**config.mk**
```make
export PLATFORM = asap7
export DESIGN_NAME = mux_scan_ctrl_flat
export DESIGN_NICKNAME = d
export VERILOG_FILES = /design/src/rtl/mux_scan_ctrl_if.sv /design/src/rtl/mux_scan_ctrl.sv /design/src/flat_wrapper.sv
export SDC_FILE = /design/constraint.sdc
export NUM_CORES = 1
export LEC_CHECK = 0
export BUFFER_PORTS_ARGS = -buffer_cell BUFx2_ASAP7_75t_R
export CORE_UTILIZATION = 45
export CORNER = WC
export DETAILED_ROUTE_END_ITERATION = 10
export GPL_TIMING_DRIVEN = 0
export PLACE_DENSITY = 0.67
export SLEW_MARGIN = 20
export SYNTH_ARGS = -nofsm -noshare
export SYNTH_HDL_FRONTEND = slang
export SYNTH_SLANG_ARGS = --single-unit
```
**constraint.sdc**
```tcl
# times in ps, capacitances in fF
create_clock -name clk -period 493 [get_ports clk]
set_clock_uncertainty 10 [all_clocks]
set_input_delay 49.3 -clock clk [delete_from_list [all_inputs] [get_ports clk]]
set_output_delay 49.3 -clock clk [all_outputs]
set_load 1 [all_outputs]
```
**src/rtl/mux_scan_ctrl_if.sv**
```systemverilog
// Handshake and mux-side signals between mux_scan_ctrl and its environment.
// The slave modport is the scanner; the master modport is the environment driving it.
interface mux_scan_ctrl_if #(
  parameter int unsigned DWELL_W = 4
);
  logic               start;
  logic               continuous;
  logic [DWELL_W-1:0] dwell;
  logic               mux_out;
  logic [1:0]         sel;
  logic               busy;
  logic [3:0]         word;
  logic               word_valid;
  logic               ack;

  modport slave (
    input  start, continuous, dwell, mux_out, ack,
    output sel, busy, word, word_valid
  );

  modport master (
    output start, continuous, dwell, mux_out, ack,
    input  sel, busy, word, word_valid
  );
endinterface

```
**src/rtl/mux_scan_ctrl.sv**
```systemverilog
// Timed 4-channel sampler: steps the mux select through channels 0..3 with a programmable
// dwell, samples mux_out at each dwell end and presents the four bits with a valid/ack handshake.
module mux_scan_ctrl #(
  parameter int unsigned DWELL_W = 4
) (
  input  logic                  clk,
  input  logic                  reset,
  mux_scan_ctrl_if.slave        bus
);

  typedef enum logic [1:0] {StIdle, StScan, StHold} state_e;

  state_e             state_q, state_d;
  logic [1:0]         sel_q, sel_d;
  logic [DWELL_W-1:0] cnt_q, cnt_d;
  logic [DWELL_W-1:0] dw_q, dw_d;
  logic [3:0]         shd_q, shd_d;
  logic [3:0]         word_q, word_d;

  always_ff @(posedge clk) begin
    if (reset) begin
      state_q <= StIdle;
      sel_q   <= 2'b00;
      cnt_q   <= '0;
      dw_q    <= '0;
      shd_q   <= 4'b0000;
      word_q  <= 4'b0000;
    end else begin
      state_q <= state_d;
      sel_q   <= sel_d;
      cnt_q   <= cnt_d;
      dw_q    <= dw_d;
      shd_q   <= shd_d;
      word_q  <= word_d;
    end
  end

  always_comb begin
    state_d = state_q;
    sel_d   = sel_q;
    cnt_d   = cnt_q;
    dw_d    = dw_q;
    shd_d   = shd_q;
    word_d  = word_q;

    unique case (state_q)
      StIdle: begin
        sel_d = 2'b00;
        if (bus.start) begin
          dw_d    = bus.dwell;
          cnt_d   = bus.dwell;
          state_d = StScan;
        end
      end

      StScan: begin
        if (cnt_q != '0) begin
          cnt_d = cnt_q - DWELL_W'(1);
        end else begin
          shd_d[sel_q] = bus.mux_out;
          if (sel_q != 2'd3) begin
            sel_d = sel_q + 2'd1;
            cnt_d = dw_q;
          end else begin
            // Last channel bypasses the shadow so the word is complete on this edge.
            word_d  = {bus.mux_out, shd_q[2:0]};
            state_d = StHold;
          end
        end
      end

      StHold: begin
        if (bus.ack) begin
          sel_d = 2'b00;
          if (bus.continuous) begin
            dw_d    = bus.dwell;
            cnt_d   = bus.dwell;
            state_d = StScan;
          end else begin
            state_d = StIdle;
          end
        end
      end

      default: begin
        state_d = StIdle;
        sel_d   = 2'b00;
      end
    endcase
  end

  assign bus.sel        = sel_q;
  assign bus.busy       = (state_q != StIdle);
  assign bus.word_valid = (state_q == StHold);
  assign bus.word       = word_q;

endmodule

```
**src/flat_wrapper.sv**
```systemverilog
// flat-port wrapper written by rule: the top's interface ports become plain ports
module mux_scan_ctrl_flat 
#(
  parameter int unsigned DWELL_W = 4
)
  (clk, reset, bus_start, bus_continuous, bus_dwell, bus_mux_out, bus_ack, bus_sel, bus_busy, bus_word, bus_word_valid);
  mux_scan_ctrl_if #(.DWELL_W(DWELL_W)) bus_i ();
  input  logic clk;
  input  logic reset;
  input wire logic [$bits(bus_i.start)-1:0] bus_start;
  input wire logic [$bits(bus_i.continuous)-1:0] bus_continuous;
  input wire logic [$bits(bus_i.dwell)-1:0] bus_dwell;
  input wire logic [$bits(bus_i.mux_out)-1:0] bus_mux_out;
  input wire logic [$bits(bus_i.ack)-1:0] bus_ack;
  output wire logic [$bits(bus_i.sel)-1:0] bus_sel;
  output wire logic [$bits(bus_i.busy)-1:0] bus_busy;
  output wire logic [$bits(bus_i.word)-1:0] bus_word;
  output wire logic [$bits(bus_i.word_valid)-1:0] bus_word_valid;
  assign bus_i.start = bus_start;
  assign bus_i.continuous = bus_continuous;
  assign bus_i.dwell = bus_dwell;
  assign bus_i.mux_out = bus_mux_out;
  assign bus_i.ack = bus_ack;
  assign bus_sel = bus_i.sel;
  assign bus_busy = bus_i.busy;
  assign bus_word = bus_i.word;
  assign bus_word_valid = bus_i.word_valid;
  mux_scan_ctrl #(.DWELL_W(DWELL_W)) u_core (.clk(clk), .reset(reset), .bus(bus_i));
endmodule
```
**asap7_excerpts/config.mk**
```make
# From asap7/config.mk (excerpt)
# The design's config.mk overrides what is set with ?=.
export DONT_USE_CELLS          = *x1p*_ASAP7* *xp*_ASAP7*
export DONT_USE_CELLS          += SDF* ICG*
export PLACE_DENSITY ?= 0.60
export MIN_ROUTING_LAYER       ?= M2
export MIN_CLK_ROUTING_LAYER   ?= M4
export MAX_ROUTING_LAYER       ?= M7
```
**asap7_excerpts/tech.lef**
```lef
# From asap7/lef/asap7_tech_1x_201209.lef (excerpt)
LAYER M1
  TYPE ROUTING ;
  DIRECTION VERTICAL ;
  PITCH 0.036 ;
  WIDTH 0.018 ;
END M1
LAYER M2
  TYPE ROUTING ;
  DIRECTION HORIZONTAL ;
  WIDTH 0.018 ;
  PITCH 0.045 0.036 ;
END M2
LAYER M3
  TYPE ROUTING ;
  DIRECTION VERTICAL ;
  PITCH 0.036 ;
  WIDTH 0.018 ;
END M3
LAYER M4
  TYPE ROUTING ;
  DIRECTION HORIZONTAL ;
  PITCH 0.048 ;
  WIDTH 0.024 ;
END M4
LAYER M5
  TYPE ROUTING ;
  DIRECTION VERTICAL ;
  PITCH 0.048 ;
  WIDTH 0.024 ;
END M5
LAYER M6
  TYPE ROUTING ;
  DIRECTION HORIZONTAL ;
  PITCH 0.064 ;
  WIDTH 0.032 ;
END M6
LAYER M7
  TYPE ROUTING ;
  DIRECTION VERTICAL ;
  PITCH 0.064 ;
  WIDTH 0.032 ;
  TYPE ROUTING ;
  DIRECTION VERTICAL ;
END M7
# From asap7/lef/asap7sc7p5t_28_R_1x_220121a.lef (excerpt)
SITE asap7sc7p5t
  CLASS CORE ;
  SIZE 0.054 BY 0.270 ;
END asap7sc7p5t
```
**asap7_excerpts/setRC.tcl**
```tcl
# From asap7/setRC.tcl (excerpt)
# Resistance in kohm and capacitance in fF, per um of wire. Final timing uses extracted values instead.
set_layer_rc -layer M2 -resistance 4.62311E-02 -capacitance 1.84542E-01
set_layer_rc -layer M3 -resistance 3.63251E-02 -capacitance 1.53955E-01
set_layer_rc -layer M4 -resistance 2.03083E-02 -capacitance 1.89434E-01
set_layer_rc -layer M5 -resistance 1.93005E-02 -capacitance 1.71593E-01
set_layer_rc -layer M6 -resistance 1.18619E-02 -capacitance 1.76146E-01
set_layer_rc -layer M7 -resistance 1.25311E-02 -capacitance 1.47030E-01
set_wire_rc -signal -resistance 3.23151E-02 -capacitance 1.73323E-01
set_wire_rc -clock -resistance 5.13971E-02 -capacitance 1.44549E-01
```
**asap7_excerpts/cells.lib**
```liberty
/* An excerpt, not the whole library; the values are those that the flow read. Cells: for some kinds
   of gate, the type with the most total area after synthesis (run 1). Some cells of the worst setup
   path after layout (run 1) are included. Delay tables are given for some arcs of that path. Of an
   arc's conditions, only those that set its delay on the path are kept. Units and nominal
   conditions, the same in each file, are given once. Other cells, attributes and tables are
   omitted. */
/* asap7/lib/NLDM/asap7sc7p5t_INVBUF_RVT_SS_nldm_220122.lib.gz */
library (asap7sc7p5t_INVBUF_RVT_SS_nldm_211120) {
  delay_model : table_lookup;
  capacitive_load_unit (1,ff);
  leakage_power_unit : "1pW";
  time_unit : "1ps";
  voltage_unit : "1V";
  nom_temperature : 100;
  nom_voltage : 0.63;
  operating_conditions (PVT_0P63V_100C) {
    process : 1;
    temperature : 100;
    voltage : 0.63;
  }
  lu_table_template (delay_template_7x7_x1) {
    variable_1 : input_net_transition;
    variable_2 : total_output_net_capacitance;
  }
  cell (BUFx2_ASAP7_75t_R) {
    area : 0.0729;
    leakage_power () {
      value : 1885.9;
    }
    pin (Y) {
      direction : output;
      function : "A";
    }
    pin (A) {
      direction : input;
      capacitance : 0.5065;
    }
  }
  cell (BUFx6f_ASAP7_75t_R) {
    area : 0.1458;
    pin (Y) {
      direction : output;
      function : "A";
      timing () {
        related_pin : "A";
        timing_sense : positive_unate;
        timing_type : combinational;
        cell_fall (delay_template_7x7_x1) {
          index_1 ("5, 10, 20, 40, 80, 160, 320");
          index_2 ("2.88, 5.76, 11.52, 23.04, 46.08, 92.16, 184.32");
          values ( \
            "23.4347, 26.8166, 32.4494, 42.4492, 61.4884, 99.0754, 174.014", \
            "25.3251, 28.6431, 34.2268, 44.2316, 63.2571, 100.827, 175.808", \
            "28.8082, 32.1925, 37.8381, 47.8333, 66.8814, 104.484, 179.415", \
            "35.6888, 39.0962, 44.7122, 54.6717, 73.7153, 111.175, 186.126", \
            "45.8207, 49.4843, 55.4354, 65.6246, 84.6795, 122.125, 197.015", \
            "59.1864, 63.2342, 69.599, 80.1976, 99.4632, 136.81, 211.456", \
            "76.2117, 80.7925, 87.8708, 99.0524, 118.571, 156.154, 230.7" \
          );
        }
      }
    }
    pin (A) {
      direction : input;
      capacitance : 1.11924;
    }
  }
}
/* asap7/lib/NLDM/asap7sc7p5t_OA_RVT_SS_nldm_211120.lib.gz */
library (asap7sc7p5t_OA_RVT_SS_nldm_211120) {
  lu_table_template (delay_template_7x7_x1) {
    variable_1 : input_net_transition;
    variable_2 : total_output_net_capacitance;
  }
  cell (OA211x2_ASAP7_75t_R) {
    area : 0.11664;
    leakage_power () {
      value : 2244.72;
    }
    pin (Y) {
      direction : output;
      function : "(A1 * B * C) + (A2 * B * C)";
      timing () {
        related_pin : "B";
        timing_sense : positive_unate;
        timing_type : combinational;
        when : "(A1 * A2 * C)";
        cell_fall (delay_template_7x7_x1) {
          index_1 ("5, 10, 20, 40, 80, 160, 320");
          index_2 ("1.44, 2.88, 5.76, 11.52, 23.04, 46.08, 92.16");
          values ( \
            "52.6754, 58.8834, 68.6641, 84.8274, 114.046, 170.411, 282.341", \
            "54.3689, 60.5942, 70.3764, 86.6268, 115.854, 172.225, 284.156", \
            "57.5715, 63.7942, 73.5612, 89.8033, 119.07, 175.448, 287.356", \
            "64.5959, 70.8144, 80.6286, 96.8584, 126.142, 182.533, 294.458", \
            "79.7972, 85.8514, 95.6142, 111.83, 141.093, 197.478, 309.389", \
            "105.545, 112.206, 122.343, 138.857, 168.102, 224.511, 336.308", \
            "141.372, 148.87, 160.256, 177.742, 207.79, 264.297, 376.009" \
          );
        }
      }
    }
    pin (A1) {
      direction : input;
      capacitance : 0.452518;
    }
    pin (A2) {
      direction : input;
      capacitance : 0.481403;
    }
    pin (B) {
      direction : input;
      capacitance : 0.364942;
    }
    pin (C) {
      direction : input;
      capacitance : 0.375156;
    }
  }
}
/* asap7/lib/NLDM/asap7sc7p5t_SEQ_RVT_SS_nldm_220123.lib */
library (asap7sc7p5t_SEQ_RVT_SS_nldm_220123) {
  cell (DFFHQNx1_ASAP7_75t_R) {
    area : 0.2916;
    leakage_power () {
      value : 3148.24;
    }
    pin (QN) {
      direction : output;
      function : "IQN";
    }
    pin (CLK) {
      direction : input;
      capacitance : 0.446638;
    }
    pin (D) {
      direction : input;
      capacitance : 0.524726;
    }
    ff (IQN,IQNN) {
      clocked_on : "CLK";
      next_state : "!D";
    }
  }
}
/* asap7/lib/NLDM/asap7sc7p5t_SIMPLE_RVT_SS_nldm_211120.lib.gz */
library (asap7sc7p5t_SIMPLE_RVT_SS_nldm_211120) {
  lu_table_template (delay_template_7x7_x1) {
    variable_1 : input_net_transition;
    variable_2 : total_output_net_capacitance;
  }
  cell (AND4x1_ASAP7_75t_R) {
    area : 0.10206;
    pin (Y) {
      direction : output;
      function : "(A * B * C * D)";
      timing () {
        related_pin : "A";
        timing_sense : positive_unate;
        timing_type : combinational;
        cell_rise (delay_template_7x7_x1) {
          index_1 ("5, 10, 20, 40, 80, 160, 320");
          index_2 ("0.72, 1.44, 2.88, 5.76, 11.52, 23.04, 46.08");
          values ( \
            "39.1827, 45.6972, 56.7521, 76.3019, 113.617, 187.394, 334.621", \
            "40.2212, 46.7125, 57.6849, 77.281, 114.573, 188.429, 335.688", \
            "42.5681, 49.0651, 60.0527, 79.6205, 116.932, 190.724, 337.971", \
            "48.3751, 54.798, 65.6762, 85.3369, 122.654, 196.459, 343.713", \
            "58.105, 64.7437, 75.8849, 95.6346, 132.991, 206.779, 354.038", \
            "72.2912, 79.0489, 90.3428, 110.187, 148.354, 222.129, 369.276", \
            "93.3918, 100.515, 112.185, 132.275, 170.08, 244.746, 392.449" \
          );
        }
      }
    }
    pin (A) {
      direction : input;
      capacitance : 0.553061;
    }
    pin (B) {
      direction : input;
      capacitance : 0.510941;
    }
    pin (C) {
      direction : input;
      capacitance : 0.507309;
    }
    pin (D) {
      direction : input;
      capacitance : 0.526481;
    }
  }
}
```
Yosys cells after proc, flatten, opt, wreduce, memory -nomap -nowiden. Cells that the tools add are included.

Output and inout bits: 8. Word-level logic and storage cells: 54. Input port bits: 10. Register bits: 20.

$lt $le $gt $ge: 2. Mux-type cells: 20. Bitwise gates (word level): 2. Add/sub/neg operators: 2. Reduce and logical (&&, ||, !) cells: 12. Equal/unequal tests: 10.

Operators by type and width (number): $mux 4 (5); $mux 2 (7); $ne 2x2->1 const B (6); $pmux 4 s3 (1); $pmux 4 s2 (1); $reduce_and 4->1 (2); $pmux 2 s3 (1); $reduce_and 3->1 (2); $reduce_and 5->1 (1); $bwmux 4 (1); $pmux 2 s2 (1); $reduce_bool 2->1 (2); $reduce_bool 4->1 (1); $sub 4x1->4 const B (1); $lt 2x3->1 const B (1); $ne 3x1->1 const B (1); $reduce_bool 3->1 (1); $add 2x1->2 const B (1); $demux 1 s2 (1); $eq 2x1->1 const B (1); $eq 2x2->1 const B (1); $ge 2x1->1 const B (1); $logic_not 2->1 (1); $mux 1 (2); other kinds (4) (5).

Logic depth before layout (Yosys ltp). Gate-level depths: netlist (run 1).

Depth in word-level cells: 5. Gate-level depth with buffers: 7. Depth with buffers taken out: 4.

Least setup slack after synthesis (run 1). No wires, ideal clock.

Path type: register -> register. From: register u_core.cnt_q[0]. To: register u_core.word_q[3], in the netlist u_core.bus.word[3]. Path buffers: 3. Slack: 81.1 ps. Setup time: 7.9 ps. Period minus slack after synthesis: 411.9 ps. Arrival time: 393.9 ps. Stages on the path, launching flop included: 8. Data required time: 475.1 ps. Cells stage by stage: DFFHQNx1 > AND4x1 > BUFx6f > AND5x2 > BUFx6f > NAND2x1 > OA211x2 > BUFx6f.

Longest elaborated chain between the ends: 3.

RTL lines: start, declared (line mux_scan_ctrl.sv:15) `logic [DWELL_W-1:0] cnt_q, cnt_d;`; start signal, assigned (line mux_scan_ctrl.sv:31) `cnt_q <= cnt_d;`; $reduce_bool 4->1 (line mux_scan_ctrl.sv:57) `if (cnt_q != '0) begin`; $not 1->1 (no line); $reduce_and 3->1 (no line); end signal, assigned (line mux_scan_ctrl.sv:34) `word_q <= word_d;`; end, declared (line mux_scan_ctrl.sv:18) `logic [3:0] word_q, word_d;`.

Every way passes these cells. A chain may end at the register's enable or synchronous reset.

Worst setup path in the final report (run 1).
From: register u_core.cnt_q[0]. To: register u_core.word_q[2], in the netlist u_core.bus.word[2].

The elaborated chain is that of the path after synthesis.

The excerpt's cells in the synthesized netlist (run 1).
Instances and area: DFFHQNx1 (number 19, area 5.540 um^2); OA211x2 (number 14, area 1.633 um^2); BUFx2 (number 16, area 1.166 um^2); BUFx6f (number 6, area 0.875 um^2); AND4x1 (number 2, area 0.204 um^2); other types (24) (number 81, area 7.480 um^2); all cells (number 138, area 16.898 um^2).

Worst setup path after layout (run 1), arc by arc. With extracted wires. A load is pins plus wire; the timer also models wire resistance, so a delay can differ from the table's value at that load.

Path type: register -> register. Clock arrival at the launching flip-flop: 68.1 ps.

Arcs: DFFHQNx1 (arc CLK -> QN, edges rise -> rise, input wire delay 0.0 ps, input transition 53.3 ps, load capacitance 4.72 fF, cell delay 118.0 ps, arrival at the output 186.1 ps); AND4x1 (arc A -> Y, edges rise -> rise, input wire delay 0.6 ps, input transition 86.5 ps, load capacitance 1.13 fF, cell delay 63.1 ps, arrival at the output 249.7 ps); BUFx6f (arc A -> Y, edges rise -> rise, input wire delay 0.0 ps, input transition 30.0 ps, load capacitance 5.61 fF, cell delay 32.7 ps, arrival at the output 282.4 ps); AND5x2 (arc E -> Y, edges rise -> rise, input wire delay 0.6 ps, input transition 20.2 ps, load capacitance 6.04 fF, cell delay 77.9 ps, arrival at the output 360.9 ps); BUFx6f (arc A -> Y, edges rise -> rise, input wire delay 1.1 ps, input transition 58.6 ps, load capacitance 7.91 fF, cell delay 42.9 ps, arrival at the output 404.9 ps); NAND2x1 (arc B -> Y, edges rise -> fall, input wire delay 1.4 ps, input transition 27.2 ps, load capacitance 0.42 fF, cell delay 13.3 ps, arrival at the output 419.7 ps); OA211x2 (arc B -> Y, edges fall -> fall, input wire delay 0.0 ps, input transition 13.4 ps, load capacitance 1.30 fF, cell delay 54.8 ps, arrival at the output 474.5 ps); BUFx6f (arc A -> Y, edges fall -> fall, input wire delay 0.1 ps, input transition 23.3 ps, load capacitance 0.66 fF, cell delay 27.3 ps, arrival at the output 502.0 ps).

Arrival time: 502.0 ps. Data required time: 556.1 ps. Slack: 54.1 ps.

==> impl_metrics.py, run 1 <==
metrics = {
    "die": {
        "die_area_um2": 66.05,
        "die_w_um": 8.127,
        "initial_core_util_pct": 47.04,
        "fp.coreArea_um2": 35.93,
        "num_rows": 22,
        "ios": 18,
        "dieHeight_um": 8.127,
    },
    "global_route": {
        "grt_pass1_wl_um": 497,
        "grt_pass1_vias": 1197,
        "overflow": 0,
        "grt_max_degree": 12,
        "track_usage_pct": 5.815,
    },
    "critical_path": {
        "arrival_ps": 502,
        "critPathBufInv": 3,
        "start_kind": "flip-flop",
        "worstPathCellList": "AND4x1 -> BUFx6f -> AND5x2 -> BUFx6f -> NAND2x1 -> OA211x2 -> BUFx6f",
        "path_max_fanout": 10,
        "path_common_cell": "BUFx6f",
        "critPathKind": "flip-flop to flip-flop",
        "endpoint_kind": "flip-flop",
        "cpPeakStageDelay_ps": 118,
        "cp.required_ps": 556,
        "cp_slowest_cell": "DFFHQNx1",
        "crit_family": "simple AND/OR/NAND/NOR gates",
    },
    "drt": {
        "vias": 1215,
        "firstDrtPassIters": 2,
        "drc": 0,
        "via_per_inst": 5.985,
        "ant_nets": 0,
        "wirelength_um": 300,
        "wl_per_cell_um": 1.478,
        "drt_iter0_drc": 20,
    },
    "timing": {
        "worstMarginPinSlew_ps": 90.72,
        "rsz0062_at_grt": "false",
        "setup_viol": 0,
        "fin_crit_sh_pct": 89.03,
        "slew_headroom_pct": 71.65,
        "finalSetupTns_ps": 0,
        "drv_slew": 0,
        "max_freq_ghz": 2.278,
        "period_minus_slack_ps": 438.9,
        "finalHoldViolCount": 0,
    },
    "clocking": {
        "h-tree-depth": 1,
        "post_cts.repair.setup_buffers": 0,
        "ctsResizeCount": 0,
        "clkLatencyLatePin_ps": 69,
        "numCtsBuffers": 3,
        "clock_sinks": 19,
        "cts_buffer_depth": 2,
        "tritoncts": "built",
        "cts.reportedPaths.clkPinSlew_ps": 53,
        "cts_root_buf": "BUFx2",
    },
    "logic_synthesis": {
        "syn_inst": 138,
        "synth_warnings": 1,
        "synth_area_per_cell_um2": 0.1224,
        "synth-seq-cells": 19,
        "synth_nets": 148,
        "yosysUniqueCellTypes": 29,
        "syn_area_um2": 16.90,
        "yosysSeqAreaShare_pct": 32.79,
    },
    "pwr": {
        "fin_total_pwr_mw": 0.08270,
        "power.density_nw_per_um2": 4168,
        "leakagePower_nw": 255.3,
        "ir_worst_vdd_v": 0.001316,
    },
    "flow_run": {
        "drv_cap": 0,
    },
    "layout": {
        "n_antenna_cell": 0,
        "layout.nets": 170,
        "syn_to_final_growth_pct": 17.43,
        "drive_gt1_share_pct": 42.77,
    },
    "worst_hold_path": {
        "hold_path.class": "input pin to flip-flop",
    },
    "placed_design": {
        "post-dp-hpwl_um": 231.9,
        "finalWeightedCongestion": 0.4680,
        "port_buffers": 16,
    },
    "outcome": {
        "status": "complete, no violations",
    },
}
## per-stage QoR
| step | area [um^2] | hold slack (ps) | util, % | setup WS (ps) | instances |
|---|---|---|---|---|---|
| 4_1_cts | 19.84 | 9.205 | 55.24 | 51.48 | 203 |
| 2_1_floorplan | 16.90 | 57.66 | - | 81.15 | 138 |
| 5_1_grt | 19.84 | 11.05 | 55.24 | 39.95 | 203 |
| 3_3_place_gp | 19.35 | 80.38 | 53.86 | 58.09 | 198 |
| 6_report | 19.84 | 10.46 | 55.24 | 54.06 | 203 |
| 3_5_place_dp | 19.35 | 82.22 | 53.86 | 59.81 | 198 |
## worst paths after layout
path	cells past startpoint	startpoint	endpoint	slack, ps
worst min-delay path	3	bus_dwell[0]	u_core.cnt_q[0]	10
worst max-delay path	7	u_core.cnt_q[0]	u_core.bus.word[2]	54
worst min register to register	1	u_core.bus.sel[1]	u_core.bus.sel[1]	99
worst max register to register	7	u_core.cnt_q[0]	u_core.bus.word[2]	54
## metal layers
layer  GRT usage, %  share of wire [%]  vias up  routed length [um]
M1                -                  -      509                   -
M2            12.04                 41      639                 122
M3            12.13                 49       56                 146
M4            1.810                7.3       11                  22
M5            2.228                3.0        0                   9
M6                0                  0        0                   0
M7                0                  0        -                   0
## layout by cell type, fill, tap and decap left out, drive strengths merged, types with 2 or more instances in the layout
cell type,n
INV,20
AOI21,2
DFFHQN,19
AND3,9
OA211,14
OA21,4
BUF,43
AO32,2
AND4,2
AND5,4
AO21,2
NOR2,4
NOR3,2
OR3,8
OAI21,3
NAND2,12
## layout make-up
cell class	count	area, um^2
fillers	212	16.08
multi-input cells	77	8.369
flip-flops and latches	19	5.540
plain buffers	22	2.041
well taps	44	1.283
repair buffers	17	1.239
inverters	20	0.9477
clock buffers	4	0.4228
## sequential cells by signal (all words and copies together), names as in the netlist
name,flops
u_core.state_q,2
u_core.dw_q,4
u_core.bus.sel,2
u_core.bus.word,4
u_core.cnt_q,4
u_core.shd_q,3
## worst register-to-register path, stage by stage, from the launching register on
cell and delay [ps]:
DFFHQNx1 118, AND4x1 64, BUFx6f 33, AND5x2 78, BUFx6f 44, NAND2x1 15, OA211x2 55, BUFx6f 27
## logic make-up (layout without fill, tap and decap cells)
kind of cell / after synthesis / in the layout / share of synthesized area, %
xor+xnor: 1 / 1 / 0.9491
compound gates: 32 / 32 / 22.69
flops: 19 / 19 / 32.79
simple gates: 44 / 44 / 25.88
buf+inv: 42 / 63 / 17.69
## Yosys cell counts
cell type  instances  area (um^2)
NAND2x1           12        1.050
INVx2              2       0.1166
OR4x2              1       0.1166
AND3x1             9       0.7873
INVx1             17       0.7436
NOR3x1             2       0.3208
AND5x2             1       0.2916
AOI211x1           1       0.1750
OA21x2             4       0.4082
AND5x1             3       0.3499
XOR2x2             1       0.1604
AOI221x1           1       0.2041
BUFx2             16        1.166
INVx4              1      0.08748
AO22x1             1       0.1312
NOR2x1             4       0.3499
AND2x2             1      0.08748
AND4x1             2       0.2041
AOI22x1            1       0.1458
OA211x2           14        1.633
OAI22x1            1       0.1458
OR5x1              1       0.1166
DFFHQNx1          19        5.540
OAI21x1            3       0.3499
BUFx6f             6       0.8748
OR3x1              8       0.6998
AO32x1             2       0.2333
AO21x1             2       0.1750
AOI21x1            2       0.2333
## what timing repair did
| item | CTS | global route |
|---|---|---|
| endpoints found under the setup margin | 0 | 0 |
| hold buffers | 1 | 0 |
| endpoints found under the hold margin | 2 | 0 |
## where the power goes
group	leakage [nW]	switching [mW]	total (mW)	internal, mW
clock network	7.07	0.0116	0.0231	0.0116
logic	197	0.00903	0.0195	0.0103
registers	50.8	0.00182	0.0400	0.0382
No activity file was read; power rests on OpenSTA's default activity.
==> inputs of run 2 (changes only) <==
Settings changed: CORE_UTILIZATION 45 to 35, PLACE_DENSITY 0.67 to 0.55.
==> impl_metrics.py, run 2 (synthesized netlist as in run 1, its figures left out) <==
metrics = {
    "outcome": {
        "status": "complete, no violations",
    },
    "clocking": {
        "clkLatencyLatePin_ps": 71,
        "numCtsBuffers": 3,
        "cts.reportedPaths.clkPinSlew_ps": 58,
        "cts_root_buf": "BUFx2",
        "cts_buffer_depth": 2,
        "h-tree-depth": 1,
        "ctsResizeCount": 0,
        "tritoncts": "built",
        "clock_sinks": 19,
        "post_cts.repair.setup_buffers": 0,
        "cts-hold-fix-buffers": 1,
    },
    "layout": {
        "final_cell_mix": "36 x BUFx2, 19 x DFFHQNx1, 17 x INVx1",
        "final_common_cell": "BUFx2",
        "syn_to_final_growth_pct": 18.47,
        "fillers": 253,
        "regArea_um2": 5.540,
        "multi_input_area_um2": 8.369,
        "drive_gt1_share_pct": 42.77,
        "layout.cells.non_filler": 209,
        "n_antenna_cell": 0,
        "layout.nets": 170,
    },
    "worst_hold_path": {
        "min_from": "bus_dwell[0]",
        "hold_path.class": "input pin to flip-flop",
        "hold-path-cell-count": 3,
        "hold_end": "u_core.cnt_q[0]",
    },
    "timing": {
        "period_minus_slack_ps": 445.9,
        "finalHoldViolCount": 0,
        "setup_viol": 0,
        "max_freq_ghz": 2.243,
        "finalSetupTns_ps": 0,
        "drv_slew": 0,
        "fin_crit_sh_pct": 90.44,
        "worstMarginPinSlew_ps": 92.71,
        "slew_headroom_pct": 71.03,
        "rsz0062_at_grt": "false",
    },
    "drt": {
        "wirelength_um": 324,
        "drc": 0,
        "ant_nets": 0,
        "drt_iter0_drc": 43,
        "wl_per_cell_um": 1.550,
        "firstDrtPassIters": 2,
        "via_per_inst": 5.895,
        "vias": 1232,
    },
    "global_route": {
        "grt_max_degree": 12,
        "grt_pass1_vias": 1282,
        "overflow": 0,
        "track_usage_pct": 5.492,
        "grt_pass1_wl_um": 555,
    },
    "critical_path": {
        "ff2ff_path_depth": 7,
        "endpoint_kind": "flip-flop",
        "start_kind": "flip-flop",
        "cp.required_ps": 556,
        "critPathKind": "flip-flop to flip-flop",
        "arrival_ps": 509,
        "reg2reg_to": "u_core.bus.word[3]",
        "r2r_start": "u_core.cnt_q[0]",
        "r2r_slack_ps": 47,
        "path_max_fanout": 10,
    },
    "die": {
        "die_area_um2": 80.07,
        "ios": 18,
        "fp.coreArea_um2": 46.66,
        "die_w_um": 8.948,
        "num_rows": 25,
        "initial_core_util_pct": 36.22,
        "dieHeight_um": 8.948,
    },
    "pwr": {
        "leakagePower_nw": 255.3,
        "fin_total_pwr_mw": 0.08338,
        "ir_worst_vdd_v": 0.0009802,
        "power.density_nw_per_um2": 4165,
    },
    "flow_run": {
        "drv_cap": 0,
    },
    "placed_design": {
        "post-dp-hpwl_um": 243.2,
        "port_buffers": 16,
        "dp.cells": 204,
        "finalWeightedCongestion": 0.4848,
    },
}
-- run 2: layout make-up --
class,count,area share [%]
well taps,50,7.283
inverters,20,4.734
flip-flops and latches,19,27.68
clock buffers,4,2.112
repair buffers,17,6.191
multi-input cells,77,41.81
plain buffers,22,10.20
-- run 2: how the worst max path moves through the flow --
stage	start	end	slack, ps
floorplan	u_core.cnt_q[0]	u_core.bus.word[3]	81
global placement	u_core.cnt_q[0]	u_core.bus.word[3]	57
detailed placement	u_core.cnt_q[0]	u_core.bus.word[2]	59
CTS	u_core.cnt_q[0]	u_core.bus.word[3]	49
global route	u_core.cnt_q[0]	u_core.bus.word[3]	34
finish	u_core.cnt_q[0]	u_core.bus.word[3]	47
-- run 2: routing by layer --
metal  GRT usage (%)  routed length, um  vias to the layer above
M3             11.46                160                       43
M4             1.994                 18                       14
M5             1.758                 10                        0
M7                 0                  0                        -
M1                 -                  -                      509
M6                 0                  0                        0
M2             11.35                134                      666
-- run 2: metrics by stage --
stage | area, um^2 | util [%] | setup slack [ps] | hold slack (ps)
after floorplan | 16.90 | - | 81.15 | 57.66
after global placement | 19.52 | 41.84 | 57.49 | 82.15
after detailed placement | 19.52 | 41.84 | 59.35 | 83.34
after CTS | 20.02 | 42.91 | 49.17 | 6.111
after global routing | 20.02 | 42.91 | 33.73 | 3.978
final | 20.02 | 42.91 | 47.14 | 6.058
-- run 2: critical path, cell delays in order, from the launching register on --
cell	delay (ps)
DFFHQNx1	120
AND4x1	64
BUFx6f	33
AND5x2	79
BUFx6f	44
NAND2x1	13
OA211x2	54
BUFx6f	27
-- run 2: report_power, final --
group / total, mW / internal (mW) / switching, mW
registers: 0.0401 / 0.0382 / 0.00188
logic: 0.0197 / 0.0103 / 0.00919
clock network: 0.0236 / 0.0116 / 0.0120
total: 0.0834 / 0.0600 / 0.0231
==> inputs of run 3 (changes only) <==
Settings changed: CORE_ASPECT_RATIO from default to 2, REMOVE_ABC_BUFFERS from default to 1.
==> impl_metrics.py, run 3 (synthesized netlist as in run 1, its figures left out) <==
metrics = {
    "drt": {
        "drt_iter0_drc": 23,
        "drt-m2-wl_um": 115,
        "wl_per_cell_um": 1.400,
        "via_per_inst": 5.495,
        "firstDrtPassIters": 2,
        "ant_nets": 0,
        "dr_wl_m3_um": 138,
        "drc": 0,
        "wirelength_um": 294,
        "vias": 1154,
        "wl_m4_um": 29,
    },
    "global_route": {
        "grt_pass1_wl_um": 474,
        "grt_max_degree": 18,
        "track_usage_pct": 4.589,
        "overflow": 0,
        "grt_pass1_vias": 1067,
    },
    "timing": {
        "rsz0062_at_grt": "false",
        "finalHoldViolCount": 0,
        "fin_crit_sh_pct": 92.85,
        "drv_slew": 0,
        "setup_viol": 0,
        "finalSetupTns_ps": 0,
        "slew_headroom_pct": 33.46,
        "period_minus_slack_ps": 457.8,
        "worstMarginPinSlew_ps": 212.9,
        "max_freq_ghz": 2.184,
    },
    "critical_path": {
        "critPathKind": "flip-flop to output pin",
        "reg2reg_to": "u_core.cnt_q[2]",
        "ff2ff_path_depth": 4,
        "endpoint_kind": "output pin",
        "worstPathCellList": "INVx1 -> AND2x2 -> BUFx2",
        "crit_start": "u_core.state_q[1]",
        "start_kind": "flip-flop",
        "cpPeakStageDelay_ps": 176,
        "cp.required_ps": 434,
        "path_max_fanout": 17,
        "r2r_slack_ps": 59,
        "arrival_ps": 398,
        "r2r_start": "u_core.cnt_q[0]",
        "cp_slowest_cell": "DFFHQNx1",
    },
    "pwr": {
        "leakagePower_nw": 200.4,
        "p_comb_share_pct": 20.4,
        "swShare_pct": 27.47,
        "clockPowerShare_pct": 29.0,
        "p_seq_share_pct": 50.6,
        "ir_worst_vdd_v": 0.001404,
        "intPower_mw": 0.05775,
        "power.density_nw_per_um2": 4275,
        "fin_total_pwr_mw": 0.07990,
        "p_switching_mw": 0.02195,
    },
    "die": {
        "num_rows": 36,
        "fp.coreArea_um2": 47.24,
        "die_w_um": 6.913,
        "initial_core_util_pct": 35.77,
        "die_area_um2": 81.75,
        "ios": 18,
        "dieHeight_um": 11.83,
    },
    "layout": {
        "final_common_cell": "BUFx2",
        "drive_gt1_share_pct": 34.06,
        "layout.cells.non_filler": 210,
        "n_antenna_cell": 0,
        "final_cell_mix": "21 x BUFx2, 19 x DFFHQNx1, 17 x INVx1",
        "syn_to_final_growth_pct": 10.61,
        "layout.nets": 149,
        "stdcell_area_um2": 18.69,
        "final_util_pct": 39.57,
    },
    "worst_hold_path": {
        "hold-path-cell-count": 3,
        "hold_end": "u_core.cnt_q[0]",
        "min_from": "bus_dwell[0]",
        "hold_path.class": "input pin to flip-flop",
    },
    "clocking": {
        "clkLatencyLatePin_ps": 71,
        "ctsResizeCount": 0,
        "cts_root_buf": "BUFx2",
        "cts.reportedPaths.clkPinSlew_ps": 54,
        "h-tree-depth": 1,
        "clock_sinks": 19,
        "post_cts.repair.setup_buffers": 0,
        "cts-hold-fix-buffers": 1,
        "cts_buffer_depth": 2,
        "tritoncts": "built",
        "numCtsBuffers": 3,
    },
    "outcome": {
        "status": "complete, no violations",
    },
    "placed_design": {
        "finalWeightedCongestion": 0.5013,
        "port_buffers": 17,
        "post-dp-hpwl_um": 208.1,
        "dp.cells": 205,
        "placed_area_um2": 18.20,
    },
    "flow_run": {
        "drv_cap": 0,
    },
}
run 3: worst max-delay path, delay by kind of cell (launching register included):
kind / cells / cell delay, ps
buffers and inverters: 2 / 101
AND/OR/NAND/NOR: 1 / 49
flip-flops: 1 / 176
run 3: power groups by stage:
stage | registers (mW) | logic [mW] | clock network (mW)
CTS | 0.0404 | 0.0163 | 0.0237
detailed placement | 0.0419 | 0.0161 | 0
floorplan | 0.0417 | 0.0128 | 0
finish | 0.0404 | 0.0163 | 0.0232
global route | 0.0406 | 0.0172 | 0.0248
global placement | 0.0419 | 0.0161 | 0
run 3: how the worst max path moves through the flow:
stage,to,slack [ps],depth (start not counted)
final,bus_word_valid,35,3
after global routing,bus_word_valid,15,3
after CTS,bus_word_valid,32,3
after detailed placement,u_core.cnt_q[2],61,4
after global placement,u_core.cnt_q[2],59,4
after floorplan,u_core.cnt_q[2],97,4
run 3: layout make-up:
class	instances	area (um^2)
Clock buffer	4	0.4228
Tap cell	72	2.100
Inverter	20	0.9477
Timing Repair Buffer	18	1.312
Fill cell	250	28.55
Sequential cell	19	5.540
Multi-Input combinational cell	77	8.369
run 3: per-stage QoR:
step | worst slack (ps) | hold WS [ps]
2_1_floorplan | 96.72 | 30.62
3_3_place_gp | 58.75 | 79.42
6_report | 35.23 | 8.133
5_1_grt | 14.58 | 9.785
4_1_cts | 31.91 | 7.678
3_5_place_dp | 60.93 | 80.50
run 3: layer usage:
metal  vias to the layer above  share of wire (%)  GRT usage, %
M2                         623                 39         9.647
M4                           9                9.9         1.748
M3                          55                 47         8.881
M6                           0                  0             0
M7                           -                  0             0
M5                           0                3.7         2.243
M1                         467                  -             -
